[src/rtl/dp_mem_pkg.sv]
// Shared types and defaults for the dual-port memory arbiter slice.
package dp_mem_pkg;

    localparam int DEF_DATA_SIZE  = 32;
    localparam int DEF_ADDR_WIDTH = 4;
    localparam int NUM_CLIENTS    = 2;

    typedef enum logic [2:0] {
        CMD_NONE,
        CMD_WR,
        CMD_RD,
        CMD_WRRD,
        CMD_CLR
    } cmd_e;

    typedef enum logic [1:0] {
        IDLE,
        CMD,
        CLR
    } state_e;

    function automatic logic cmd_writes(input cmd_e c);
        return (c == CMD_WR) || (c == CMD_WRRD);
    endfunction

    function automatic logic cmd_reads(input cmd_e c);
        return (c == CMD_RD) || (c == CMD_WRRD);
    endfunction

endpackage

[src/rtl/dp_mem_arbiter_rr_arb2.sv]
// Two-way round-robin picker; the pointer remembers the last sole-granted client.
module rr_arb2 (
    input  logic       clk,
    input  logic       rst,
    input  logic [1:0] req,
    input  logic       upd_en,
    output logic [1:0] gnt
);

    logic ptr_reg;  // 1 = B was granted last, so A wins the next tie

    always_comb begin
        gnt = req;
        if (req == 2'b11) begin
            gnt = ptr_reg ? 2'b01 : 2'b10;
        end
    end

    always_ff @(posedge clk or negedge rst) begin
        if (!rst) begin
            ptr_reg <= 1'b1;
        end else if (upd_en && (gnt != 2'b00)) begin
            ptr_reg <= gnt[1];
        end
    end

endmodule

[src/rtl/dp_mem_arbiter.sv]
// Two-client arbiter/sequencer for dp_memory: clear, write/read merge,
// round-robin otherwise, and read-data routing back to the issuing client.
module dp_mem_arbiter
    import dp_mem_pkg::*;
#(
    parameter int DATA_SIZE  = DEF_DATA_SIZE,
    parameter int ADDR_WIDTH = DEF_ADDR_WIDTH
) (
    input  logic                  clk,
    input  logic                  rst,
    input  logic                  req_a,
    input  logic                  req_b,
    input  logic                  we_a,
    input  logic                  we_b,
    input  logic [ADDR_WIDTH-1:0] addr_a,
    input  logic [ADDR_WIDTH-1:0] addr_b,
    input  logic [DATA_SIZE-1:0]  wdata_a,
    input  logic [DATA_SIZE-1:0]  wdata_b,
    output logic                  gnt_a,
    output logic                  gnt_b,
    output logic                  rvalid_a,
    output logic                  rvalid_b,
    output logic [DATA_SIZE-1:0]  rdata_a,
    output logic [DATA_SIZE-1:0]  rdata_b,
    input  logic                  clr_req,
    output logic                  clr_done,
    output logic                  mem_valid,
    output logic                  mem_we,
    output logic                  mem_re,
    output logic [ADDR_WIDTH-1:0] mem_w_addr,
    output logic [ADDR_WIDTH-1:0] mem_r_addr,
    output logic [DATA_SIZE-1:0]  mem_w_data,
    input  logic [DATA_SIZE-1:0]  mem_r_data,
    input  logic                  mem_ready,
    output logic                  err
);

    logic [1:0]            req_v, elig, pick, gnt_next, rd_next;
    logic [1:0]            gnt_reg, rd_issue_reg, rd_pend_reg, rvalid_v;
    logic [DATA_SIZE-1:0]  rdata_v [NUM_CLIENTS];
    logic                  clr_elig, merge, upd_en;
    logic                  sel, sel_we;
    logic [ADDR_WIDTH-1:0] sel_addr, w_addr_next, r_addr_next;
    logic [DATA_SIZE-1:0]  sel_wdata, w_data_next;
    cmd_e                  cmd_next;
    state_e                state_reg;
    logic                  mem_valid_reg, mem_we_reg, mem_re_reg;
    logic [ADDR_WIDTH-1:0] mem_w_addr_reg, mem_r_addr_reg;
    logic [DATA_SIZE-1:0]  mem_w_data_reg;
    logic                  clr_done_reg, err_reg;

    assign req_v = {req_b, req_a};

    generate
        for (genvar gi = 0; gi < NUM_CLIENTS; gi++) begin : g_client
            assign elig[gi]     = req_v[gi] & ~gnt_reg[gi];
            assign rvalid_v[gi] = rd_pend_reg[gi] & mem_ready;
            assign rdata_v[gi]  = rvalid_v[gi] ? mem_r_data : '0;
        end
    endgenerate

    // A clear is a handshake too: it stays ineligible while on the bus and while done is shown.
    assign clr_elig = clr_req & ~clr_done_reg & (state_reg != CLR);
    assign merge    = (&elig) & (we_a ^ we_b) & (addr_a != addr_b);
    assign upd_en   = ~clr_elig & ~merge;

    rr_arb2 u_rr (
        .clk    (clk),
        .rst    (rst),
        .req    (elig),
        .upd_en (upd_en),
        .gnt    (pick)
    );

    assign sel       = pick[1];
    assign sel_we    = sel ? we_b    : we_a;
    assign sel_addr  = sel ? addr_b  : addr_a;
    assign sel_wdata = sel ? wdata_b : wdata_a;

    always_comb begin
        cmd_next    = CMD_NONE;
        gnt_next    = 2'b00;
        rd_next     = 2'b00;
        w_addr_next = '0;
        r_addr_next = '0;
        w_data_next = '0;
        if (clr_elig) begin
            cmd_next = CMD_CLR;
        end else if (merge) begin
            cmd_next    = CMD_WRRD;
            gnt_next    = 2'b11;
            w_addr_next = we_a ? addr_a  : addr_b;
            w_data_next = we_a ? wdata_a : wdata_b;
            r_addr_next = we_a ? addr_b  : addr_a;
            rd_next     = we_a ? 2'b10   : 2'b01;
        end else if (pick != 2'b00) begin
            gnt_next = pick;
            if (sel_we) begin
                cmd_next    = CMD_WR;
                w_addr_next = sel_addr;
                w_data_next = sel_wdata;
            end else begin
                cmd_next    = CMD_RD;
                r_addr_next = sel_addr;
                rd_next     = pick;
            end
        end
    end

    // Read pending follows the read command by one edge, lining up with mem_ready.
    always_ff @(posedge clk or negedge rst) begin
        if (!rst) begin
            state_reg      <= IDLE;
            mem_valid_reg  <= 1'b0;
            mem_we_reg     <= 1'b0;
            mem_re_reg     <= 1'b0;
            mem_w_addr_reg <= '0;
            mem_r_addr_reg <= '0;
            mem_w_data_reg <= '0;
            gnt_reg        <= 2'b00;
            rd_issue_reg   <= 2'b00;
            rd_pend_reg    <= 2'b00;
            clr_done_reg   <= 1'b0;
            err_reg        <= 1'b0;
        end else begin
            case (cmd_next)
                CMD_CLR:  state_reg <= CLR;
                CMD_NONE: state_reg <= IDLE;
                default:  state_reg <= CMD;
            endcase
            mem_valid_reg  <= (cmd_next != CMD_NONE);
            mem_we_reg     <= cmd_writes(cmd_next);
            mem_re_reg     <= cmd_reads(cmd_next);
            mem_w_addr_reg <= w_addr_next;
            mem_r_addr_reg <= r_addr_next;
            mem_w_data_reg <= w_data_next;
            gnt_reg        <= gnt_next;
            rd_issue_reg   <= rd_next;
            rd_pend_reg    <= rd_issue_reg;
            clr_done_reg   <= (state_reg == CLR);
            err_reg        <= err_reg | ((|rd_pend_reg) & ~mem_ready);
        end
    end

    assign gnt_a      = gnt_reg[0];
    assign gnt_b      = gnt_reg[1];
    assign rvalid_a   = rvalid_v[0];
    assign rvalid_b   = rvalid_v[1];
    assign rdata_a    = rdata_v[0];
    assign rdata_b    = rdata_v[1];
    assign clr_done   = clr_done_reg;
    assign mem_valid  = mem_valid_reg;
    assign mem_we     = mem_we_reg;
    assign mem_re     = mem_re_reg;
    assign mem_w_addr = mem_w_addr_reg;
    assign mem_r_addr = mem_r_addr_reg;
    assign mem_w_data = mem_w_data_reg;
    assign err        = err_reg;

endmodule

[config.mk]
export PLATFORM = ihp-sg13g2
export DESIGN_NAME = dp_mem_arbiter
export DESIGN_NICKNAME = d
export VERILOG_FILES = /design/src/rtl/dp_mem_pkg.sv /design/src/rtl/dp_mem_arbiter_rr_arb2.sv /design/src/rtl/dp_mem_arbiter.sv
export SDC_FILE = /design/constraint.sdc
export NUM_CORES = 1
export LEC_CHECK = 0
export BUFFER_PORTS_ARGS = -buffer_cell sg13g2_buf_2
export CORE_MARGIN = 22
export CORE_UTILIZATION = 47
export DETAILED_ROUTE_END_ITERATION = 12
export PLACE_DENSITY = 0.91
export SLEW_MARGIN = 20
export SYNTH_ARGS = -nofsm -noshare
export SYNTH_HDL_FRONTEND = slang
export SYNTH_SLANG_ARGS = --single-unit
export TNS_END_PERCENT = 10
[constraint.sdc]
create_clock -name clk -period 3 [get_ports clk]
set_input_delay 0.45 -clock clk [delete_from_list [all_inputs] [get_ports clk]]
set_output_delay 0.45 -clock clk [all_outputs]
set_load 0.01 [all_outputs]
# After elaboration in Yosys (flattened, before gate mapping)
# Cells that the tools add are included.
[word_totals]
reg_bits = 54
inputBits = 112
out_inout_bits = 113
word_cells = 82
[classes]
n_eq_ne = 8
mux = 35
bitwise = 18
reduce_logical = 8
[op_table]
columns = ["op", "count"]
rows = [
  ["$mux W32", 8],
  ["$mux W4", 11],
  ["$mux W2", 13],
  ["$and A1 B1 Y1", 10],
  ["$eq A3 B2 Y1 const B", 2],
  ["$not A1 Y1", 6],
  ["$eq A2 B2 Y1 const B", 2],
  ["$ne A4 B4 Y1", 1],
  ["$pmux W2 S2", 1],
  ["$eq A3 B1 Y1 const B", 1],
  ["$eq A3 B3 Y1 const B", 1],
  ["$logic_not A3 Y1", 1],
  ["$mux W3", 1],
  ["$reduce_bool A3 Y1", 1],
  ["$logic_or A1 B1 Y1", 2],
  ["$ne A2 B2 Y1 const B", 1],
  ["$reduce_and A2 Y1", 1],
  ["$reduce_bool A2 Y1", 1],
  ["$reduce_or A2 Y1", 1],
  ["$logic_and A1 B1 Y1", 1],
  ["$mux W1", 1],
  ["$or A1 B1 Y1", 1],
  ["$xor A1 B1 Y1", 1],
]

# Depth between registers and ports, before layout
# Gate-level depths: netlist (run 1).
[depth]
ltp_word = 11
depth_mapped = 8
depth_no_buf = 5

# Cells and area by module
# From an unflattened synthesis (run 1), not the netlist that was laid out.
[unflattened]
hier_cells = 347
hier_area_um2 = 5461.3
[by_module_without_submodules]
columns = ["mod", "instances", "cells_per_inst", "area_per_inst_um2", "seq_area_each_um2"]
rows = [
  ["dp_mem_arbiter", 1, 339, 5352.5, 2596.4],
  ["rr_arb2", 1, 8, 108.9, 49.0],
]

# Worst setup path before layout (run 1)
# OpenSTA, ideal clock, no wires.
[synth_path]
path_type = "input to register"
start = "input req_a"
end = "register mem_w_data_reg[1] (netlist: mem_w_data[1])"
setup_time_ns = 0.124
arrival_ns = 1.315
required_time_ns = 2.876
path_slack_ns = 1.560
stages = 6
n_path_buf = 1
cell_sequence = "nor2b_2 nand3_1 nor3_2 buf_8 o21ai_1 a21oi_1"
[synth_between]
elab_chain_cells = 8
elab_cells_between_ends = 13
cone_classes = "eq/ne: 1; mux: 7; bitwise: 3; reduce/logical: 2"
[synth_lines]
columns = ["item", "line_no", "rtl"]
rows = [
  ["start, declared", "dp_mem_arbiter.sv:11", "input logic req_a,"],
  ["$and A1 B1 Y1 (*)", "dp_mem_arbiter.sv:56", "assign elig[gi] = req_v[gi] & ~gnt_reg[gi];"],
  ["$eq A2 B2 Y1", "dp_mem_arbiter_rr_arb2.sv:14", "if (req == 2'b11) begin"],
  ["$mux W2", "dp_mem_arbiter_rr_arb2.sv:14", ""],
  ["$mux W32 or $mux W1 (tied branches)", "dp_mem_arbiter.sv:78, dp_mem_arbiter.sv:76", ""],
  ["$mux W32", "dp_mem_arbiter.sv:98", "if (sel_we) begin"],
  ["$mux W32", "dp_mem_arbiter.sv:96", "end else if (pick != 2'b00) begin"],
  ["$mux W32 (*)", "dp_mem_arbiter.sv:89", "end else if (merge) begin"],
  ["$mux W32 (*)", "dp_mem_arbiter.sv:87", "if (clr_elig) begin"],
  ["via w_data_next[1]", "dp_mem_arbiter.sv:44", "logic [DATA_SIZE-1:0] sel_wdata, w_data_next;"],
  ["end signal, assigned", "dp_mem_arbiter.sv:136", "mem_w_data_reg <= w_data_next;"],
  ["end, declared", "dp_mem_arbiter.sv:49", "logic [DATA_SIZE-1:0] mem_w_data_reg;"],
]
# The timed path passes the listed nets; every way through them passes the cells marked *.
# A chain may end at the register's enable or synchronous reset.

# Worst setup path after layout (run 1)
[layout_path]
start = "input req_a"
end = "register mem_w_data_reg[10] (netlist: mem_w_data[10])"
# Same word-level chain as after synthesis.

==> results of run 1 <==
==> cells by family after synthesis <==
group | after synthesis | synth area share (%)
AND/OR/NAND/NOR | 142 | 25.0
flip-flops | 54 | 50.4
XOR/XNOR | 5 | 1.38
buffers and inverters | 33 | 5.57
multiplexers | 7 | 2.42
AO/OA/AOI/OAI | 85 | 15.2
==> final timing paths <==
kind                       slack, ns            start             end  cells after the start
min reg2reg                     0.20  rd_issue_reg[1]  rd_pend_reg[1]                      0
min in group asynchronous       0.44              rst  mem_w_data[31]                      1
max in group asynchronous       1.79              rst   mem_r_addr[0]                      4
max reg2reg                     1.27       gnt_reg[0]  mem_w_data[10]                      7
max                             1.16            req_a  mem_w_data[10]                      8
min                             0.20  rd_issue_reg[1]  rd_pend_reg[1]                      0
==> placed cells by master, fill, tap and decap left out, types with 2 or more instances in the layout <==
master    Yosys  layout
buf_1        18      41
nor3_2        2       2
nand3_1      39      39
dfrbpq_1     54      54
a22oi_1       8       8
nand3b_1      2       2
buf_4         0       9
nand2b_1      4       4
nand4_1       5       5
o21ai_1      35      35
nand2_1      12      12
nor2_1        5       5
xnor2_1       4       4
a21o_1        3       3
mux2_1        7       7
nor2b_1       2       2
and2_1       67      67
a21oi_1      39      39
inv_1         5       7
buf_2         7     225
==> power breakdown <==
group / switching, mW / total (mW) / internal (mW)
logic: 0.259 / 0.460 / 0.200
clock network: 0.147 / 0.260 / 0.113
registers: 0.0227 / 1.14 / 1.12
==> per-layer routing <==
layer / GRT usage, % / up-vias / part of all wire [%]
Metal5: 0 / - / 0.17
Metal4: 0.820 / 2 / 5.8
Metal3: 13.8 / 165 / 41
Metal2: 27.8 / 1586 / 53
Metal1: - / 1660 / -
==> worst register-to-register path: cells and delay by family (launching register included) <==
kind                   cells  stage delay (ns)
AO/OA/AOI/OAI              2             0.49
buffers and inverters      2             0.37
AND/OR/NAND/NOR            3             0.53
flip-flops                 1             0.21
==> area by class of cell <==
class,instances,area share [%]
clock buffer,9,1.75
clock inverter,2,0.146
inverter,5,0.365
timing repair buffer,266,31.3
sequential,54,35.4
multi-input combinational,239,31.0
==> through the flow <==
stage | hold WS [ns] | setup WS [ns] | std cells
finish | 0.197 | 1.16 | 575
global route | 0.201 | 1.07 | 575
CTS | 0.197 | 1.23 | 575
detailed placement | 0.186 | 0.992 | 564
global placement | 0.187 | 1.13 | 564
floorplan | 0.184 | 1.56 | 326
==> flow_metrics.tcl, run 1 <==
set metrics [dict create \
    dr.pass1.iters 5 \
    ioPinCount 225 \
    synth_common_cells "67 x and2_1, 54 x dfrbpq_1, 39 x a21oi_1, 39 x nand3_1, 35 x o21ai_1" \
    syn_area_per_cell_sq_um 16.1 \
    first_global_vias 3259 \
    fmax_ghz 0.545 \
    clockBufferDepth 2 \
    max_stage_delay_ns 0.40 \
    cts_setup_buffers 0 \
    fin_skew_ns 0.00991 \
    multi_input_area_sq_um 2310 \
    synth_cell_types 25 \
    worst_pin_slew_ns 0.415 \
    start_util_pct 48.9 \
    wl_metal3_microns 7020 \
    cts_hold_buffers 0 \
    drt-metal2-wl_microns 9200 \
    relSlewSlack_pct 83.4 \
    syn_area_sq_um 5250 \
    cts_sinks 54 \
    antenna_cells 0 \
    drt_iter0_markers 264 \
    nFillCells 549 \
    track_usage_pct 10.1 \
    worstPathMaxFanout 8 \
    ys_seq_area_share_pct 50.4 \
    path_delay_family "simple AND/OR/NAND/NOR gates" \
    n_tap_cell 0 \
    grt_overflow 0 \
    ys.flop_type "dfrbpq_1" \
    wl_per_cell_microns 30.0 \
    finalNetCount 687 \
    drv_fanout 0 \
    row_count 27 \
    seq_area_sq_um 2650 \
    cts_max_level 3 \
    cp_data_arrival_time_ns 1.93 \
    largest_reg_flops 32 \
    worstSkewPairLatency_ns 0.23 \
    post-dp-hpwl_microns 14900 \
    tns_ns 0 \
    placed_area_sq_um 7320 \
    cp_slowest_cell "o21ai_1" \
    hold_class "flip-flop to flip-flop" \
    portBuffers 224 \
    status "finished clean" \
    required_ns 3.10 \
    grt_first_pass_wirelength_microns 24600 \
    ys_warn_count 1 \
    numCtsBuffers 9 \
    dr_wl_metal4_microns 1010 \
    antenna_found_initial 0 \
    yosys-top-cells-area "dfrbpq_1 50%, and2_1 12%, a21oi_1 6.7%" \
    ant_nets 0 \
    die-width_microns 150 \
    synth_top_area_cell "dfrbpq_1" \
    crit_type "input port to flip-flop" \
    synth_most_common_cell "and2_1" \
    grt_max_degree 9 \
    area_delta_synth_final_pct 42.2 \
    drv_slew 0 \
    drive_above_1_share_pct 41.6 \
    total_power_mw 1.86 \
    post-route-period-util_pct 61.2 \
    cp_cell_sequence "buf_2, nor2b_2, nand3_1, o21ai_1, buf_1, buf_1, nand3_1, a21oi_1" \
    crit_path_start_kind "input port" \
    fin_area_sq_um 7460 \
    worstSetupEndpointType "flip-flop" \
    fp.coreArea_sq_um 10700 \
    rsz0062_at_grt "no" \
    fin_crit_ns 1.84 \
    cp_num_buf_inv 3 \
    cts_root_buf "buf_4" \
    power.density_nw_per_um2 250 \
    drcViolationCount 0 \
    finalSetupViolCount 0 \
    cts_tree "built" \
    die_area_sq_um 22400 \
    viasPerCell 5.94 \
    die_h_microns 150 \
    globalplace.congestion 0.619 \
    synth_cells 326 \
    hold_viol_final 0 \
    clk_pin_slew_ns 0.05 \
    utilization_pct 69.6 \
    syn_nets 438 \
    synth-seq-cells 54 \
    ir_drop_mv 3.13 \
    synth_top_area_share_pct 50.4 \
    leakage_nw 254 \
    routed_wl_microns 17300 \
    cts_resized 0 \
    cap_violations 0 \
    vias 3413 \
]
(Power assumes the default switching activity.)
==> run 2: changes to the inputs <==
Settings changed: CORE_UTILIZATION 47 to 44, PLACE_DENSITY 0.91 to 0.86.
Clock period 3 ns to 1.8 ns, I/O delays scaled along.
==> flow_metrics.tcl, run 2 (synthesized netlist as in run 1, its figures left out) <==
set metrics [dict create \
    status "finished clean" \
    grt_overflow 0 \
    drv_fanout 0 \
    post-route-period-util_pct 76.0 \
    utilization_pct 65.1 \
    drt_iter0_markers 187 \
    viasPerCell 5.70 \
    die_area_sq_um 23500 \
    worstSetupEndpointType "flip-flop" \
    fmax_ghz 0.731 \
    seq_area_sq_um 2650 \
    cp_slowest_cell "nor3_2" \
    leakage_nw 299 \
    preCtsSetupSlack_ns 0.248 \
    track_usage_pct 9.33 \
    die_h_microns 153 \
    clockBufferDepth 2 \
    cp_cell_sequence "nor2b_1, nand3_1, buf_1, nor3_2, buf_1, o21ai_1, a21oi_1" \
    use_metal3_pct 13.3 \
    cts_max_level 3 \
    n_tap_cell 0 \
    final_cell_mix "228 x buf_2, 67 x and2_1, 54 x dfrbpq_1" \
    worstPathMaxFanout 7 \
    largest_reg_flops 32 \
    antenna_cells 0 \
    start_util_pct 45.5 \
    crit_path_start_kind "flip-flop" \
    path_delay_family "simple AND/OR/NAND/NOR gates" \
    die-width_microns 153 \
    dr.pass1.iters 4 \
    metal4_usage_pct 0.0587 \
    globalplace.congestion 0.649 \
    max_stage_delay_ns 0.23 \
    fp.coreArea_sq_um 11500 \
    grt-busiest-layer "Metal2" \
    crit_path_frequent_cell "buf_1" \
    nFillCells 609 \
    drive_above_1_share_pct 41.7 \
    cp_num_buf_inv 2 \
    cts_setup_buffers 0 \
    cp_data_arrival_time_ns 1.47 \
    portBuffers 224 \
    ir_drop_mv 7.58 \
    drcViolationCount 0 \
    post-dp-hpwl_microns 14700 \
    vias 3310 \
    drv_slew 0 \
    total_power_mw 3.10 \
    hold_viol_final 0 \
    fin_crit_ns 1.37 \
    placed_area_sq_um 7370 \
    r2r_setup_slack_ns 0.43 \
    setup_slack_ns 0.431 \
    first_global_vias 3134 \
    final_common_cell "buf_2" \
    clk_pin_slew_ns 0.05 \
    cts_sinks 54 \
    drt-metal2-wl_microns 9140 \
    wl_per_cell_microns 29.2 \
    cts_resized 0 \
    tns_ns 0 \
    cts_tree "built" \
    cts_hold_buffers 0 \
    required_ns 1.90 \
    grt_first_pass_wirelength_microns 24000 \
    grt_max_degree 9 \
    ant_nets 0 \
    wl_metal3_microns 7080 \
    power.density_nw_per_um2 413 \
    area_delta_synth_final_pct 43.2 \
    grt_util_metal2_pct 25.5 \
    ioPinCount 225 \
    multi_input_area_sq_um 2310 \
    cap_violations 0 \
    finalNetCount 693 \
    dr_wl_metal4_microns 721 \
    rsz0062_at_grt "no" \
    worst_pin_slew_ns 0.372 \
    cts_root_buf "buf_4" \
    antenna_found_initial 0 \
    fin_skew_ns 0.00966 \
    numCtsBuffers 9 \
    routed_wl_microns 16900 \
    crit_type "flip-flop to flip-flop" \
    finalSetupViolCount 0 \
    worstSkewPairLatency_ns 0.24 \
    hold_class "flip-flop to flip-flop" \
    relSlewSlack_pct 85.2 \
    row_count 28 \
    fin_area_sq_um 7510 \
]
==> run 2: power breakdown <==
part	internal [mW]	switching, mW
logic	0.342	0.427
registers	1.87	0.0375
clock network	0.188	0.239
total	2.40	0.704
==> run 2: worst paths after layout <==
kind	startpoint	endpoint	cells past startpoint
max	gnt_reg[1]	mem_w_data[18]	7
min reg2reg	rd_issue_reg[0]	rd_pend_reg[0]	0
max in group asynchronous	rst	mem_w_data[4]	3
min in group asynchronous	rst	mem_w_data[0]	1
min	rd_issue_reg[0]	rd_pend_reg[0]	0
max reg2reg	gnt_reg[1]	mem_w_data[18]	7
==> run 2: through the flow <==
step | std cells | hold slack [ns]
floorplan | 326 | 0.184
global placement | 570 | 0.187
detailed placement | 570 | 0.184
CTS | 581 | 0.190
global route | 581 | 0.188
finish | 581 | 0.193
==> run 2: area by class of cell <==
type,count,share of cell area (%)
Timing Repair Buffer,272,31.8
Sequential cell,54,35.2
Clock buffer,9,1.74
Clock inverter,2,0.145
Inverter,5,0.362
Multi-Input combinational cell,239,30.7
==> run 2: per-layer routing <==
layer,part of all wire (%),vias up
Metal3,42,125
Metal1,-,1671
Metal4,4.3,0
Metal5,0,-
Metal2,54,1514
==> run 3: changes to the inputs <==
Clock period 1.8 ns to 1.35 ns, I/O delays scaled along.
==> flow_metrics.tcl, run 3 (synthesized netlist as in run 1, its figures left out) <==
set metrics [dict create \
    fmax_ghz 0.770 \
    seq_area_sq_um 2650 \
    finalSetupViolCount 0 \
    antenna_found_initial 0 \
    ioPinCount 225 \
    stdcell_count 588 \
    r2r_setup_slack_ns 0.05 \
    grt_overflow 0 \
    status "finished clean" \
    ir_drop_mv 10.2 \
    die_area_sq_um 23500 \
    drt_iter0_markers 245 \
    crit_type "flip-flop to flip-flop" \
    globalplace.congestion 0.650 \
    whs_ns 0.121 \
    numCtsBuffers 9 \
    cap_violations 0 \
    drt-metal2-wl_microns 9320 \
    dr_wl_metal4_microns 892 \
    power.density_nw_per_um2 549 \
    wl_metal3_microns 7340 \
    final_common_cell "buf_2" \
    drive_above_1_share_pct 43.4 \
    clk_pin_slew_ns 0.05 \
    drcViolationCount 0 \
    hold_class "input port to flip-flop" \
    worstPathMaxFanout 8 \
    fin_area_sq_um 7640 \
    worstSetupEndpointType "flip-flop" \
    worst_pin_slew_ns 0.269 \
    post-route-period-util_pct 96.2 \
    required_ns 1.46 \
    leakage_nw 297 \
    portBuffers 224 \
    cts_root_buf "buf_4" \
    clockBufferDepth 2 \
    largest_reg_flops 32 \
    worstSkewPairLatency_ns 0.24 \
    n_tap_cell 0 \
    row_count 28 \
    placed_area_sq_um 7460 \
    crit_path_start_kind "flip-flop" \
    area_delta_synth_final_pct 45.5 \
    preCtsSetupSlack_ns -0.0681 \
    setup_slack_ns 0.0506 \
    cp_data_arrival_time_ns 1.41 \
    fp.coreArea_sq_um 11500 \
    cts_sinks 54 \
    dr.pass1.iters 4 \
    cts_tree "built" \
    cts_max_level 3 \
    drv_fanout 0 \
    routed_wl_microns 17600 \
    multi_input_area_sq_um 2320 \
    start_util_pct 45.5 \
    nFillCells 587 \
    drv_slew 0 \
    vias 3370 \
    post-dp-hpwl_microns 15100 \
    grt_max_degree 9 \
    dpl.cell_count 575 \
    antenna_cells 0 \
    finalNetCount 700 \
    cts_hold_buffers 0 \
    first_global_vias 3345 \
    relSlewSlack_pct 89.3 \
    track_usage_pct 9.83 \
    die-width_microns 153 \
    die_h_microns 153 \
    final_cell_mix "235 x buf_2, 67 x and2_1, 54 x dfrbpq_1" \
    grt_first_pass_wirelength_microns 25200 \
    fin_skew_ns 0.00636 \
    wl_per_cell_microns 29.8 \
    hold_viol_final 0 \
    fin_crit_ns 1.30 \
    ant_nets 0 \
    viasPerCell 5.73 \
]
[run 3: through the flow]
step	power [mW]	setup TNS (ns)	util, %
final	4.19	0	66.2
after global routing	4.37	-0.000691	66.2
after CTS	4.20	0	65.9
after detailed placement	3.64	-1.23	64.6
after global placement	3.59	0	64.6
after floorplan	3.08	0	-
[run 3: final timing paths]
path | startpoint | end | cells after the start
min in group asynchronous | rst | mem_w_data[9] | 2
max | gnt_reg[1] | mem_w_data[22] | 7
max reg2reg | gnt_reg[1] | mem_w_data[22] | 7
min reg2reg | rd_issue_reg[1] | rd_pend_reg[1] | 0
max in group asynchronous | rst | mem_w_data[26] | 3
min | mem_ready | err | 2
[run 3: metal layers]
layer   global-route usage, %  up-vias  share of wire [%]
Metal1                      -     1686                  -
Metal2                   25.5     1550                 53
Metal3                   14.3      132                 42
Metal4                   1.04        2                5.1
Metal5                      0        -             0.0057
[run 3: what timing repair did]
item | in CTS | in global routing
setup endpoints to repair | 0 | 39
resized for setup | 0 | 4
setup buffers | 0 | 2
[run 3: critical path, stage by stage (launching register included)]
cell and delay, ns:
dfrbpq_1 0.23, nor2b_2 0.09, nand3_1 0.17, o21ai_1 0.17, buf_8 0.13, buf_1 0.15, nand3_1 0.13, a21oi_1 0.10
[run 3: area by class of cell]
class	instances	share of cell area [%]
Sequential cell	54	34.6
Timing Repair Buffer	279	32.8
Multi-Input combinational cell	239	30.3
Clock buffer	9	1.71
Inverter	5	0.356
Clock inverter	2	0.143
[run 3: where the power goes]
part | internal (mW) | switching [mW] | total (mW)
Combinational | 0.490 | 0.587 | 1.08
Clock | 0.250 | 0.322 | 0.572
Sequential | 2.49 | 0.0528 | 2.54
Total | 3.23 | 0.962 | 4.19
